==> src/rtl/ucsbece154b_stream_prefetch_if.sv <==
// Bus bundle between the icache fill port, the stream prefetcher and the SDRAM burst port.
// The prefetcher uses the slave view; the icache/SDRAM side uses the master view.
interface ucsbece154b_stream_prefetch_if;
  logic        ReadRequest;
  logic [31:0] ReadAddress;
  logic [31:0] DataOut;
  logic        DataReady;
  logic        MemReadRequest;
  logic [31:0] MemReadAddress;
  logic [31:0] MemDataIn;
  logic        MemDataReady;

  modport slave (
    input  ReadRequest, ReadAddress, MemDataIn, MemDataReady,
    output DataOut, DataReady, MemReadRequest, MemReadAddress
  );

  modport master (
    output ReadRequest, ReadAddress, MemDataIn, MemDataReady,
    input  DataOut, DataReady, MemReadRequest, MemReadAddress
  );
endinterface

==> src/rtl/ucsbece154b_stream_prefetch.sv <==
// Next-line stream prefetcher between an icache and SDRAM: one-line buffer, one burst in flight.
// Define UCSBECE154B_PREFETCH_STATS_EN to build the saturating HitCount/MissCount counters.
module ucsbece154b_stream_prefetch #(
  parameter int BLOCK_WORDS = 4
) (
  input  logic                            clk,
  input  logic                            reset,
  ucsbece154b_stream_prefetch_if.slave    bus,
  output logic [31:0]                     HitCount,
  output logic [31:0]                     MissCount
);
  localparam int              CW         = $clog2(BLOCK_WORDS);
  localparam int              OFF        = CW + 2;
  localparam logic [31:0]     LINE_BYTES = 32'(4 * BLOCK_WORDS);
  localparam logic [CW-1:0]   LAST       = CW'(BLOCK_WORDS - 1);

  typedef enum logic [2:0] {IDLE, DEMAND, SERVE, PREFETCH, WAIT_PF, DRAIN} state_t;

  state_t                 state_reg;
  logic [31:0]            line_buf [BLOCK_WORDS];
  logic [BLOCK_WORDS-1:0] valid_reg;
  logic [31:0]            tag_reg;
  logic [31:0]            mem_addr_reg;
  logic [31:0]            data_out_reg;
  logic [CW-1:0]          cnt_reg;
  logic [CW-1:0]          cnt_inc;
  logic                   mem_req_reg;
  logic                   data_ready_reg;

  logic [31:0] req_line;
  logic        line_match;
  logic        buf_hit;
  logic        mem_beat;
  logic        burst_done;
  logic        buf_we;
  logic        unused_addr_bits;

  assign req_line         = {bus.ReadAddress[31:OFF], {OFF{1'b0}}};
  assign unused_addr_bits = ^bus.ReadAddress[OFF-1:0];
  assign line_match       = (req_line == tag_reg);
  assign buf_hit          = (&valid_reg) && line_match;
  assign mem_beat         = mem_req_reg && bus.MemDataReady;
  assign burst_done       = mem_beat && (cnt_reg == LAST);
  assign buf_we           = mem_beat && ((state_reg == PREFETCH) || (state_reg == WAIT_PF));
  assign cnt_inc          = cnt_reg + CW'(1);

  // Demand misses stream SDRAM words straight through with no added latency.
  assign bus.DataOut        = (state_reg == DEMAND) ? bus.MemDataIn : data_out_reg;
  assign bus.DataReady      = (state_reg == DEMAND) ? mem_beat : data_ready_reg;
  assign bus.MemReadRequest = mem_req_reg;
  assign bus.MemReadAddress = mem_addr_reg;

  always_ff @(posedge clk) begin
    if (buf_we) begin
      line_buf[cnt_reg] <= bus.MemDataIn;
    end
  end

  always_ff @(posedge clk or posedge reset) begin
    if (reset) begin
      state_reg      <= IDLE;
      valid_reg      <= '0;
      tag_reg        <= '0;
      mem_addr_reg   <= '0;
      data_out_reg   <= '0;
      cnt_reg        <= '0;
      mem_req_reg    <= 1'b0;
      data_ready_reg <= 1'b0;
    end else begin
      case (state_reg)
        IDLE: begin
          if (bus.ReadRequest) begin
            cnt_reg <= '0;
            if (buf_hit) begin
              state_reg      <= SERVE;
              data_ready_reg <= 1'b1;
              data_out_reg   <= line_buf[0];
            end else begin
              state_reg    <= DEMAND;
              mem_req_reg  <= 1'b1;
              mem_addr_reg <= req_line;
            end
          end
        end

        SERVE: begin
          if (cnt_reg == LAST) begin
            state_reg      <= PREFETCH;
            data_ready_reg <= 1'b0;
            tag_reg        <= tag_reg + LINE_BYTES;
            mem_addr_reg   <= tag_reg + LINE_BYTES;
            valid_reg      <= '0;
            cnt_reg        <= '0;
          end else begin
            cnt_reg      <= cnt_inc;
            data_out_reg <= line_buf[cnt_inc];
          end
        end

        DEMAND: begin
          // A low MemReadRequest here is the mandatory idle cycle after a drained burst.
          if (!mem_req_reg) begin
            mem_req_reg <= 1'b1;
          end else if (mem_beat) begin
            cnt_reg <= cnt_inc;
            if (cnt_reg == LAST) begin
              state_reg    <= PREFETCH;
              mem_req_reg  <= 1'b0;
              tag_reg      <= mem_addr_reg + LINE_BYTES;
              mem_addr_reg <= mem_addr_reg + LINE_BYTES;
              valid_reg    <= '0;
              cnt_reg      <= '0;
            end
          end
        end

        PREFETCH, WAIT_PF, DRAIN: begin
          if (!mem_req_reg) begin
            mem_req_reg <= 1'b1;
          end else if (mem_beat) begin
            cnt_reg <= cnt_inc;
            if (state_reg != DRAIN) valid_reg[cnt_reg] <= 1'b1;
            if (burst_done) mem_req_reg <= 1'b0;
          end

          if ((state_reg == PREFETCH) && bus.ReadRequest) begin
            if (line_match) begin
              if (burst_done) begin
                state_reg      <= SERVE;
                data_ready_reg <= 1'b1;
                data_out_reg   <= line_buf[0];
                cnt_reg        <= '0;
              end else begin
                state_reg <= WAIT_PF;
              end
            end else begin
              // Tag now holds the pending demand line; the stale burst is discarded.
              valid_reg <= '0;
              tag_reg   <= req_line;
              if (burst_done) begin
                state_reg    <= DEMAND;
                mem_addr_reg <= req_line;
              end else begin
                state_reg <= DRAIN;
              end
            end
          end else if (burst_done) begin
            if (state_reg == PREFETCH) begin
              state_reg <= IDLE;
            end else if (state_reg == WAIT_PF) begin
              state_reg      <= SERVE;
              data_ready_reg <= 1'b1;
              data_out_reg   <= line_buf[0];
              cnt_reg        <= '0;
            end else begin
              state_reg    <= DEMAND;
              mem_addr_reg <= tag_reg;
            end
          end
        end

        default: state_reg <= IDLE;
      endcase
    end
  end

`ifdef UCSBECE154B_PREFETCH_STATS_EN
  logic        sampled;
  logic        hit_evt;
  logic        miss_evt;
  logic [31:0] hit_count_reg;
  logic [31:0] miss_count_reg;

  assign sampled  = bus.ReadRequest && ((state_reg == IDLE) || (state_reg == PREFETCH));
  assign hit_evt  = sampled && ((state_reg == IDLE) ? buf_hit : line_match);
  assign miss_evt = sampled && !hit_evt;

  always_ff @(posedge clk or posedge reset) begin
    if (reset) begin
      hit_count_reg  <= '0;
      miss_count_reg <= '0;
    end else begin
      if (hit_evt && (hit_count_reg != 32'hFFFF_FFFF))   hit_count_reg  <= hit_count_reg + 32'd1;
      if (miss_evt && (miss_count_reg != 32'hFFFF_FFFF)) miss_count_reg <= miss_count_reg + 32'd1;
    end
  end

  assign HitCount  = hit_count_reg;
  assign MissCount = miss_count_reg;
`else
  assign HitCount  = '0;
  assign MissCount = '0;
`endif
endmodule

==> src/flat_wrapper.sv <==
// flat-port wrapper written by rule: the top's interface ports become plain ports
module ucsbece154b_stream_prefetch_flat 
#(
  parameter int BLOCK_WORDS = 4
)
  (clk, reset, HitCount, MissCount, bus_ReadRequest, bus_ReadAddress, bus_MemDataIn, bus_MemDataReady, bus_DataOut, bus_DataReady, bus_MemReadRequest, bus_MemReadAddress);
  ucsbece154b_stream_prefetch_if bus_i ();
  input  logic clk;
  input  logic reset;
  output logic [31:0] HitCount;
  output logic [31:0] MissCount;
  input wire logic [$bits(bus_i.ReadRequest)-1:0] bus_ReadRequest;
  input wire logic [$bits(bus_i.ReadAddress)-1:0] bus_ReadAddress;
  input wire logic [$bits(bus_i.MemDataIn)-1:0] bus_MemDataIn;
  input wire logic [$bits(bus_i.MemDataReady)-1:0] bus_MemDataReady;
  output wire logic [$bits(bus_i.DataOut)-1:0] bus_DataOut;
  output wire logic [$bits(bus_i.DataReady)-1:0] bus_DataReady;
  output wire logic [$bits(bus_i.MemReadRequest)-1:0] bus_MemReadRequest;
  output wire logic [$bits(bus_i.MemReadAddress)-1:0] bus_MemReadAddress;
  assign bus_i.ReadRequest = bus_ReadRequest;
  assign bus_i.ReadAddress = bus_ReadAddress;
  assign bus_i.MemDataIn = bus_MemDataIn;
  assign bus_i.MemDataReady = bus_MemDataReady;
  assign bus_DataOut = bus_i.DataOut;
  assign bus_DataReady = bus_i.DataReady;
  assign bus_MemReadRequest = bus_i.MemReadRequest;
  assign bus_MemReadAddress = bus_i.MemReadAddress;
  ucsbece154b_stream_prefetch #(.BLOCK_WORDS(BLOCK_WORDS)) u_core (.clk(clk), .reset(reset), .bus(bus_i), .HitCount(HitCount), .MissCount(MissCount));
endmodule
==> config.mk <==
export PLATFORM = ihp-sg13g2
export DESIGN_NAME = ucsbece154b_stream_prefetch_flat
export DESIGN_NICKNAME = d
export VERILOG_FILES = /design/src/rtl/ucsbece154b_stream_prefetch_if.sv /design/src/rtl/ucsbece154b_stream_prefetch.sv /design/src/flat_wrapper.sv
export SDC_FILE = /design/constraint.sdc
export NUM_CORES = 1
export LEC_CHECK = 0
export ABC_AREA = 1
export BUFFER_PORTS_ARGS = -buffer_cell sg13g2_buf_4
export CAP_MARGIN = 30
export CORE_MARGIN = 22
export CORE_UTILIZATION = 43
export CTS_BUF_LIST = sg13g2_buf_4
export CTS_CLUSTER_DIAMETER = 80
export DETAILED_ROUTE_END_ITERATION = 12
export GPL_TIMING_DRIVEN = 0
export PLACE_DENSITY = 0.65
export RECOVER_POWER = 50
export SLEW_MARGIN = 0
export SYNTH_ARGS = -nofsm -noshare
export SYNTH_HDL_FRONTEND = slang
export SYNTH_SLANG_ARGS = --single-unit
==> constraint.sdc <==
create_clock -name clk -period 2.6 [get_ports clk]
set_input_delay 0.52 -clock clk [delete_from_list [all_inputs] [get_ports clk]]
set_output_delay 0.52 -clock clk [all_outputs]
set_load 0.02 [all_outputs]
==> impl_metrics.ini, run 1 <==
[run_status]
status = finished, final reports clean

[worst_setup_path]
timing_worst_setup_path_type = reg2reg
path_max_fanout = 5
setup.worst_path.end_class = flip-flop
r2r_start = u_core.tag_reg[4]
worst_setup_path_start_kind = flip-flop
data_required_time_at_the_worst_endpoint_ps = 2870
setup_crit_start = u_core.tag_reg[4]
worst-endpoint-arrival_ps = 2740

[clocking]
tritoncts_num_sinks = 235
cts_buffer_depth = 3
number_of_buffers_created_by_cts = 40
clkSlewWorstSetupHoldPaths_ps = 60
worstSkewPairLatency_ps = 400
cts_tree = built
ctsHoldBuffers = 0
htree_num_levels = 3
cts_root_buf = sg13g2_buf_4

[timing]
timing.slew.headroom = 0.662
worst-slew-pin-transition_ps = 847
post-route-period-util = 0.950
hold_violations = 0
grt_setup_unrepaired = true
finalSetupViolCount = 0
postLayoutSetupSlackWorst_ps = 131
setup-tns-final_ps = 0
post-route-min-period_ps = 2470
fmaxAchievable_mhz = 405
fin_skew_ps = 26.6
fanout_violations = 0
final_number_of_max_transition_violations = 0

[global_routing]
grt_pass1_wl_um = 95600
grt_antenna_before_repair = 0
grt_pass1_vias = 12800
gr_ovfl_total = 0
grt.total_usage = 0.108
grt_max_degree = 9

[yosys]
synth_seq_area_share = 0.491
most_frequent_cell_after_synthesis = sg13g2_nand2_1
cell_area_synth_um2 = 23400
ys_top_cells_by_count = 396 x sg13g2_nand2_1, 262 x sg13g2_o21ai_1, 235 x sg13g2_dfrbpq_1
synth.avg_cell_area_um2 = 13.9
synth_area_leaders = sg13g2_dfrbpq_1 49%, sg13g2_nand2_1 12%, sg13g2_o21ai_1 10%
synth_largest_area_cell = sg13g2_dfrbpq_1
synth-main-ff-cell = sg13g2_dfrbpq_1
ys.warnings.count = 1
synth.lib_cells_used.distinct = 31
synth_top_area_share = 0.491
syn-instance-count = 1684
number_of_flip_flops_and_latches_in_the_synthesized_netlist = 235

[layout]
syn_to_final_growth_pct = 20.3
n_antenna_cell = 0
drive_above_1_share = 0.101
finalNetCount = 2240
regMostFlops = u_core.line_buf
largest_register_ffs = 128
post_layout_nonfiller_instances = 2177

[power]
power.leakage_nw = 1700
cell_internal_pwr_w = 0.0101
p_seq_frac = 0.477
max-vdd-ir-drop_mv = 21.7
total_switching_power_w = 0.00612
power_switching_share = 0.376
power.combinational.fraction = 0.432
share_of_total_power_in_the_clock_network = 0.090
power-per-cell-area_nw_per_um2 = 576

[placed_design]
place.detailed.instances = 2111
portBuffers = 129
place_worst_setup_slack_ps = -423
dp_hpwl_um = 51600
routabilityCongestion = 0.507

[floorplan]
die_width_um = 277
std_cell_rows = 61
fp.dieH_um = 277
design.core.area_um2 = 53800
io-pin-count = 198
fp.dieArea_um2 = 77000
taps = 0
floorplan.initialDensity = 0.436

[routing]
route.detailed.drc = 0
ant_nets = 0
routed_wirelength_um = 64800
vias = 13200
vias_per_cell = 6.07
routedWlPerCell_um = 29.8
drt_pre_antenna_iters = 4
drt_iter0_markers = 865

[worst_hold_path]
worst_hold_startpoint = u_core.line_buf[1][15]
hold_path_class = reg2reg

[flow_run]
drv_cap = 0
per-stage QoR:
step                 util  hold slack [ps]  total power (W)  instance area [um^2]
global placement    0.496              277           0.0142                 26700
global route        0.524              299           0.0172                 28200
CTS                 0.525              296           0.0162                 28200
detailed placement  0.511              281           0.0147                 27500
finish              0.524              294           0.0163                 28200
floorplan               -              268           0.0118                 24800
cell usage in the layout (no fill, tap or decap), types with 59 or more instances in the layout:
| master | count |
|---|---|
| sg13g2_a22oi_1 | 78 |
| sg13g2_nor2_1 | 89 |
| sg13g2_inv_1 | 152 |
| sg13g2_o21ai_1 | 262 |
| sg13g2_dfrbpq_1 | 231 |
| sg13g2_buf_4 | 144 |
| sg13g2_tielo | 64 |
| sg13g2_nand3_1 | 88 |
| sg13g2_tiehi | 128 |
| sg13g2_nand2_1 | 393 |
| sg13g2_buf_1 | 284 |
| sg13g2_a21oi_1 | 59 |
critical path, cell delays in order, from the launching register on:
cell and delay (ps):
sg13g2_dfrbpq_2 220, sg13g2_nand2_2 90, sg13g2_nor3_2 150, sg13g2_nand4_1 190, sg13g2_nor3_2 190, sg13g2_nand4_1 190, sg13g2_nor3_2 190, sg13g2_nand4_1 140
sg13g2_buf_4 130, sg13g2_nor3_2 130, sg13g2_nand4_1 130, sg13g2_buf_4 120, sg13g2_nor2_2 120, sg13g2_inv_4 50, sg13g2_o21ai_1 110, sg13g2_nand3_1 110
sg13g2_a21oi_1 100
power groups by stage:
stage	registers, W	logic, W	clock network, W
CTS	0.00774	0.00702	0.00146
global route	0.00786	0.00774	0.00160
global placement	0.00780	0.00640	0
finish	0.00775	0.00703	0.00147
detailed placement	0.00781	0.00693	0
floorplan	0.00778	0.00402	0
metal layers:
metal / routed length [um] / vias up / global-route usage
Metal1: - / 6507 / -
Metal2: 33400 / 6200 / 0.272
Metal3: 28000 / 497 / 0.169
Metal4: 3340 / 8 / 0.00404
Metal5: 84 / - / 0
cells by family (layout without fill, tap and decap cells):
| kind of cell | Yosys count | count (layout) | synth area share |
|---|---|---|---|
| and+or+nand+nor | 687 | 687 | 0.235 |
| buffers and inverters | 323 | 626 | 0.0897 |
| DFF | 235 | 235 | 0.491 |
| other | 2 | 192 | 0.000619 |
| AOI/OAI and AO/OA | 408 | 408 | 0.166 |
| xor gates and xnor gates | 29 | 29 | 0.0180 |
worst paths after layout:
kind / end / slack, ps / cells past startpoint
max in group asynchronous: u_core.data_out_reg[10] / 1120 / 5
setup / recovery: u_core.bus.MemReadAddress[29] / 130 / 16
min in group asynchronous: u_core.tag_reg[27] / 770 / 3
hold / removal: u_core.line_buf[1][15] / 290 / 2
setup reg to reg: u_core.bus.MemReadAddress[29] / 130 / 16
hold reg to reg: u_core.line_buf[1][15] / 290 / 2
area by class of cell:
class,count,area (um^2)
clock inverters,6,45.4
plain buffers,164,1230
tie cells,192,1390
inverters,158,880
flip-flops and latches,235,11500
fillers,3246,25600
clock buffers,41,595
repair buffers,257,2670
multi-input cells,1124,9860
what timing repair did:
item	CTS	global route
pin swaps	5	19
endpoints found under the setup margin	62	111
setup buffers	5	15
resized for setup	22	34
Note: power is estimated with default switching activity, not from simulation.
==> run 2: changes to the inputs <==
Settings changed: CORE_ASPECT_RATIO from default to 0.7.
==> run 2 against run 1 <==
Critical path depth grew 3. Wire length grew 6.1%. Clock-buffer cell count is the same. Sequential share of layout area shrank 0.43 points. Worst setup slack lost 4.7 ps. Via count shrank 0.97%. Die area grew 0.43%.
==> impl_metrics.ini, run 2 (synthesized netlist as in run 1, its figures left out) <==
[timing]
post-route-min-period_ps = 2470
postLayoutSetupSlackWorst_ps = 126
grt_setup_unrepaired = true
fanout_violations = 0
fin_skew_ps = 33.8
final_number_of_max_transition_violations = 0
post-route-period-util = 0.951
worst-slew-pin-transition_ps = 559
finalSetupViolCount = 0
hold_violations = 0
fmaxAchievable_mhz = 404
timing.slew.headroom = 0.777

[routing]
ant_nets = 0
routed_wirelength_um = 68800
drt_pre_antenna_iters = 5
metal3_wirelength_um = 35300
routedWlPerCell_um = 31.4
route.detailed.drc = 0
metal2Wirelength_um = 30100
drt_iter0_markers = 835
vias = 13100
vias_per_cell = 5.97
detailroute.wirelength.metal4_um = 2840

[clocking]
ctsHoldBuffers = 0
number_of_buffers_created_by_cts = 39
cts_root_buf = sg13g2_buf_4
htree_num_levels = 3
clkSlewWorstSetupHoldPaths_ps = 60
tritoncts_num_sinks = 235
worstSkewPairLatency_ps = 410
cts_tree = built
cts_buffer_depth = 3

[layout]
area.sequential_um2 = 11500
nFillCells = 3213
largest_register_ffs = 128
multi_input_logic_area_um2 = 9900
commonest_non_fill_non_tap_cell_in_the_layout = sg13g2_nand2_1
post_layout_nonfiller_instances = 2193
n_antenna_cell = 0
finalNetCount = 2258
finish.utilization = 0.530
drive_above_1_share = 0.117
layout.cells.most_common_list = 393 x sg13g2_nand2_1, 276 x sg13g2_buf_1, 262 x sg13g2_o21ai_1, 227 x sg13g2_dfrbpq_1, 164 x sg13g2_buf_4
syn_to_final_growth_pct = 21.6
regMostFlops = u_core.line_buf

[placed_design]
portBuffers = 129
place.detailed.instances = 2110
dp_hpwl_um = 54800
place_worst_setup_slack_ps = -385
routabilityCongestion = 0.513

[global_routing]
grt_pass1_wl_um = 100000
busiest_layer = Metal2
grt_max_degree = 9
grt_antenna_before_repair = 0
grt_util_metal3 = 0.218
groute.layer.metal4.usage = 0.00144
grt.total_usage = 0.114
gr_ovfl_total = 0
grt_util_metal2 = 0.237
grt_pass1_vias = 13100

[power]
power.leakage_nw = 1690
p_total_w = 0.0166
power-per-cell-area_nw_per_um2 = 584
max-vdd-ir-drop_mv = 16.2

[worst_setup_path]
timing_worst_setup_path_type = reg2reg
path_max_fanout = 3
setup.worst_path.end_class = flip-flop
worst_setup_path_start_kind = flip-flop
data_required_time_at_the_worst_endpoint_ps = 2870
worst-endpoint-arrival_ps = 2740

[floorplan]
floorplan.initialDensity = 0.436
taps = 0
io-pin-count = 198
fp.dieArea_um2 = 77300
std_cell_rows = 51
fp.dieH_um = 239
die_width_um = 323
design.core.area_um2 = 53800

[flow_run]
drv_cap = 0

[run_status]
status = finished, final reports clean

[worst_hold_path]
hold_path_class = reg2reg
==> run 2: final timing paths <==
path | from | endpoint | slack [ps] | cells past startpoint
worst max-delay path | u_core.bus.MemReadAddress[5] | u_core.tag_reg[31] | 130 | 19
worst min-delay path | u_core.tag_reg[3] | u_core.bus.MemReadAddress[3] | 290 | 2
worst max register to register | u_core.bus.MemReadAddress[5] | u_core.tag_reg[31] | 130 | 19
worst min register to register | u_core.tag_reg[3] | u_core.bus.MemReadAddress[3] | 290 | 2
max in group asynchronous | reset | u_core.data_out_reg[5] | 1010 | 5
min in group asynchronous | reset | u_core.data_out_reg[2] | 760 | 3
==> run 2: metal layers <==
layer,vias to the layer above,part of all wire
Metal1,6539,-
Metal2,6005,0.44
Metal3,504,0.51
Metal4,36,0.041
Metal5,-,0.0076
==> run 2: repair_timing <==
item / CTS / global route
pin swaps: 10 / 15
gates cloned: 0 / 0
endpoints found under the setup margin: 107 / 112
setup buffers: 11 / 29
gates resized for setup: 25 / 46
==> run 2: critical path, stage by stage, from the launching register on <==
cell and delay [ps]:
sg13g2_dfrbpq_2 210, sg13g2_nand2_2 70, sg13g2_nor3_2 110, sg13g2_nand4_1 120, sg13g2_buf_2 130, sg13g2_nor3_2 190
sg13g2_nand4_1 140, sg13g2_buf_2 120, sg13g2_nor3_2 150, sg13g2_nand4_1 140, sg13g2_buf_4 120, sg13g2_nor3_2 150
sg13g2_nand3_1 120, sg13g2_buf_4 110, sg13g2_nor3_2 150, sg13g2_nand2_2 80, sg13g2_nand2b_1 50, sg13g2_nor2b_2 110
sg13g2_nor2b_1 40, sg13g2_a21oi_1 60
==> run 2: stage by stage <==
stage               instance area [um^2]  setup TNS (ps)  hold slack [ps]
finish                             28500               0              290
global placement                   26700         -121450              277
floorplan                          24800               0              268
CTS                                28300               0              296
global route                       28500            -335              307
detailed placement                 27500          -21190              281
==> run 2: area by class of cell <==
class,count,share of cell area
tie cells,192,0.0489
repair buffers,276,0.104
clock buffers,41,0.0209
plain buffers,164,0.0433
inverters,158,0.0309
clock inverters,3,0.000700
multi-input cells,1124,0.347
flip-flops and latches,235,0.404
==> run 2: where the power goes <==
group / internal (W) / switching (W) / total [W]
clock network: 0.000589 / 0.000874 / 0.00146
logic: 0.00252 / 0.00489 / 0.00740
registers: 0.00714 / 0.000637 / 0.00778
total: 0.0102 / 0.00640 / 0.0166
==> run 3: changes to the inputs <==
Settings changed: REMOVE_ABC_BUFFERS from default to 1.
==> run 3 against run 2 <==
Wire length is 12% lower. First-iteration DRC count fell by 11%. Final cell count shrank 4.7%. Combinational power shrank 6.6%. Die area stayed put. Sequential cell count unchanged. Worst setup slack worse by 120 ps. Largest power group unchanged. Maximum frequency is 4.7% lower. Clock power about the same. Power decreased by 3.0%. Critical endpoint is now u_core.tag_reg[29].
==> impl_metrics.ini, run 3 (synthesized netlist as in run 1, its figures left out) <==
[placed_design]
place.detailed.instances = 2001
place_worst_setup_slack_ps = -915
routabilityCongestion = 0.487
dp_hpwl_um = 46500
portBuffers = 129

[floorplan]
design.core.area_um2 = 53800
taps = 0
die_width_um = 323
std_cell_rows = 51
floorplan.initialDensity = 0.436
io-pin-count = 198
fp.dieArea_um2 = 77300
fp.dieH_um = 239

[worst_setup_path]
worst-endpoint-arrival_ps = 2850
timing_worst_setup_path_type = reg2reg
worstRegToRegCells = 17
path_max_fanout = 4
worst_setup_path_start_kind = flip-flop
setup.worst_path.end_class = flip-flop
data_required_time_at_the_worst_endpoint_ps = 2850
rr_endpoint = u_core.tag_reg[29]
r2r_start = u_core.tag_reg[4]
internal_reg_to_reg_setup_slack_ps = 4

[timing]
worst-slew-pin-transition_ps = 417
grt_setup_unrepaired = true
post-route-min-period_ps = 2600
fmaxAchievable_mhz = 385
postLayoutSetupSlackWorst_ps = 3.70
fin_skew_ps = 20.3
finalSetupViolCount = 0
final_number_of_max_transition_violations = 0
post-route-period-util = 0.999
fanout_violations = 0
setup-tns-final_ps = 0
timing.slew.headroom = 0.834
hold_violations = 0

[routing]
route.detailed.drc = 0
detailroute.wirelength.metal4_um = 2120
metal2Wirelength_um = 29600
drt_iter0_markers = 744
routed_wirelength_um = 60500
routedWlPerCell_um = 28.9
ant_nets = 0
metal3_wirelength_um = 28700
vias_per_cell = 6.02
drt_pre_antenna_iters = 4
vias = 12600

[power]
power.leakage_nw = 1740
power.combinational.fraction = 0.428
power_switching_share = 0.370
max-vdd-ir-drop_mv = 19.1
cell_internal_pwr_w = 0.0102
power-per-cell-area_nw_per_um2 = 582
share_of_total_power_in_the_clock_network = 0.090
total_switching_power_w = 0.00597
p_total_w = 0.0161
p_seq_frac = 0.482

[clocking]
worstSkewPairLatency_ps = 390
clkSlewWorstSetupHoldPaths_ps = 50
cts_tree = built
cts_buffer_depth = 3
htree_num_levels = 3
number_of_buffers_created_by_cts = 39
cts_root_buf = sg13g2_buf_4
tritoncts_num_sinks = 235

[global_routing]
grt_pass1_vias = 12500
gr_ovfl_total = 0
grt.total_usage = 0.0998
grt_pass1_wl_um = 89800
grt_antenna_before_repair = 0
grt_max_degree = 9

[layout]
finalNetCount = 2155
post_layout_nonfiller_instances = 2090
layout.cells.most_common_list = 391 x sg13g2_nand2_1, 262 x sg13g2_o21ai_1, 229 x sg13g2_dfrbpq_1, 195 x sg13g2_buf_1, 152 x sg13g2_buf_4
syn_to_final_growth_pct = 18.2
regMostFlops = u_core.line_buf
n_antenna_cell = 0
commonest_non_fill_non_tap_cell_in_the_layout = sg13g2_nand2_1
drive_above_1_share = 0.111
largest_register_ffs = 128

[worst_hold_path]
worst_hold_startpoint = u_core.data_out_reg[7]
min_to = u_core.data_out_reg[7]
min_path_cells = 2
hold_path_class = reg2reg

[run_status]
status = finished, final reports clean

[flow_run]
drv_cap = 0
[run 3: cell count changes in the layout (fill, tap and decap cells not counted), sizes merged]
| cell | before | now |
|---|---|---|
| buf | 480 | 377 |
[run 3: worst max path at each step]
stage,start,depth (start not counted),end
floorplan,u_core.state_reg[1],8,u_core.tag_reg[31]
global placement,u_core.state_reg[1],7,u_core.tag_reg[17]
detailed placement,u_core.state_reg[2],19,u_core.tag_reg[17]
CTS,u_core.bus.MemReadAddress[5],17,u_core.bus.MemReadAddress[30]
global route,u_core.tag_reg[4],17,u_core.tag_reg[29]
finish,u_core.tag_reg[4],17,u_core.tag_reg[29]
[run 3: per-stage QoR]
stage                     hold slack (ps)  utilization  instance area [um^2]
final                                 292        0.515                 27700
after detailed placement              281        0.496                 26600
after floorplan                       268            -                 23600
after global routing                  307        0.515                 27700
after CTS                             297        0.512                 27500
after global placement                277        0.474                 25500
[run 3: what timing repair did]
item,in CTS,in global routing
gates resized for setup,42,36
setup buffers,15,33
endpoints found under the setup margin,72,71
pin swaps,10,34
hold buffers,0,0
[run 3: critical path, stage by stage, from the launching register on]
cell and delay, ps:
sg13g2_dfrbpq_2 220, sg13g2_nand2_2 90, sg13g2_nor3_2 180, sg13g2_nand4_1 140, sg13g2_buf_2 120, sg13g2_nor3_2 150
sg13g2_nand4_1 190, sg13g2_nor3_2 140, sg13g2_nand4_1 120, sg13g2_buf_2 120, sg13g2_nor3_2 150, sg13g2_nand4_1 160
sg13g2_buf_4 130, sg13g2_nor2_2 120, sg13g2_inv_4 40, sg13g2_o21ai_1 150, sg13g2_nand3_1 130, sg13g2_a21oi_1 120
[run 3: cell type report]
class,count,area [um^2]
clock buffer,41,595
timing repair buffer,337,3400
inverter,158,884
sequential,235,11500
multi-input combinational,1124,9900
clock inverter,3,20.0
tie,192,1390
fill,3199,26100
[run 3: per-layer routing]
metal,up-vias,track usage,part of all wire
Metal1,6321,-,-
Metal2,5852,0.230,0.49
Metal3,388,0.174,0.48
Metal4,12,0.000773,0.035
Metal5,-,0,0.0014
[run 3: power groups by stage]
stage | registers, W | clock network, W | logic, W
finish | 0.00778 | 0.00146 | 0.00691
global route | 0.00788 | 0.00160 | 0.00761
global placement | 0.00783 | 0 | 0.00617
floorplan | 0.00779 | 0 | 0.00381
detailed placement | 0.00784 | 0 | 0.00656
CTS | 0.00777 | 0.00146 | 0.00675
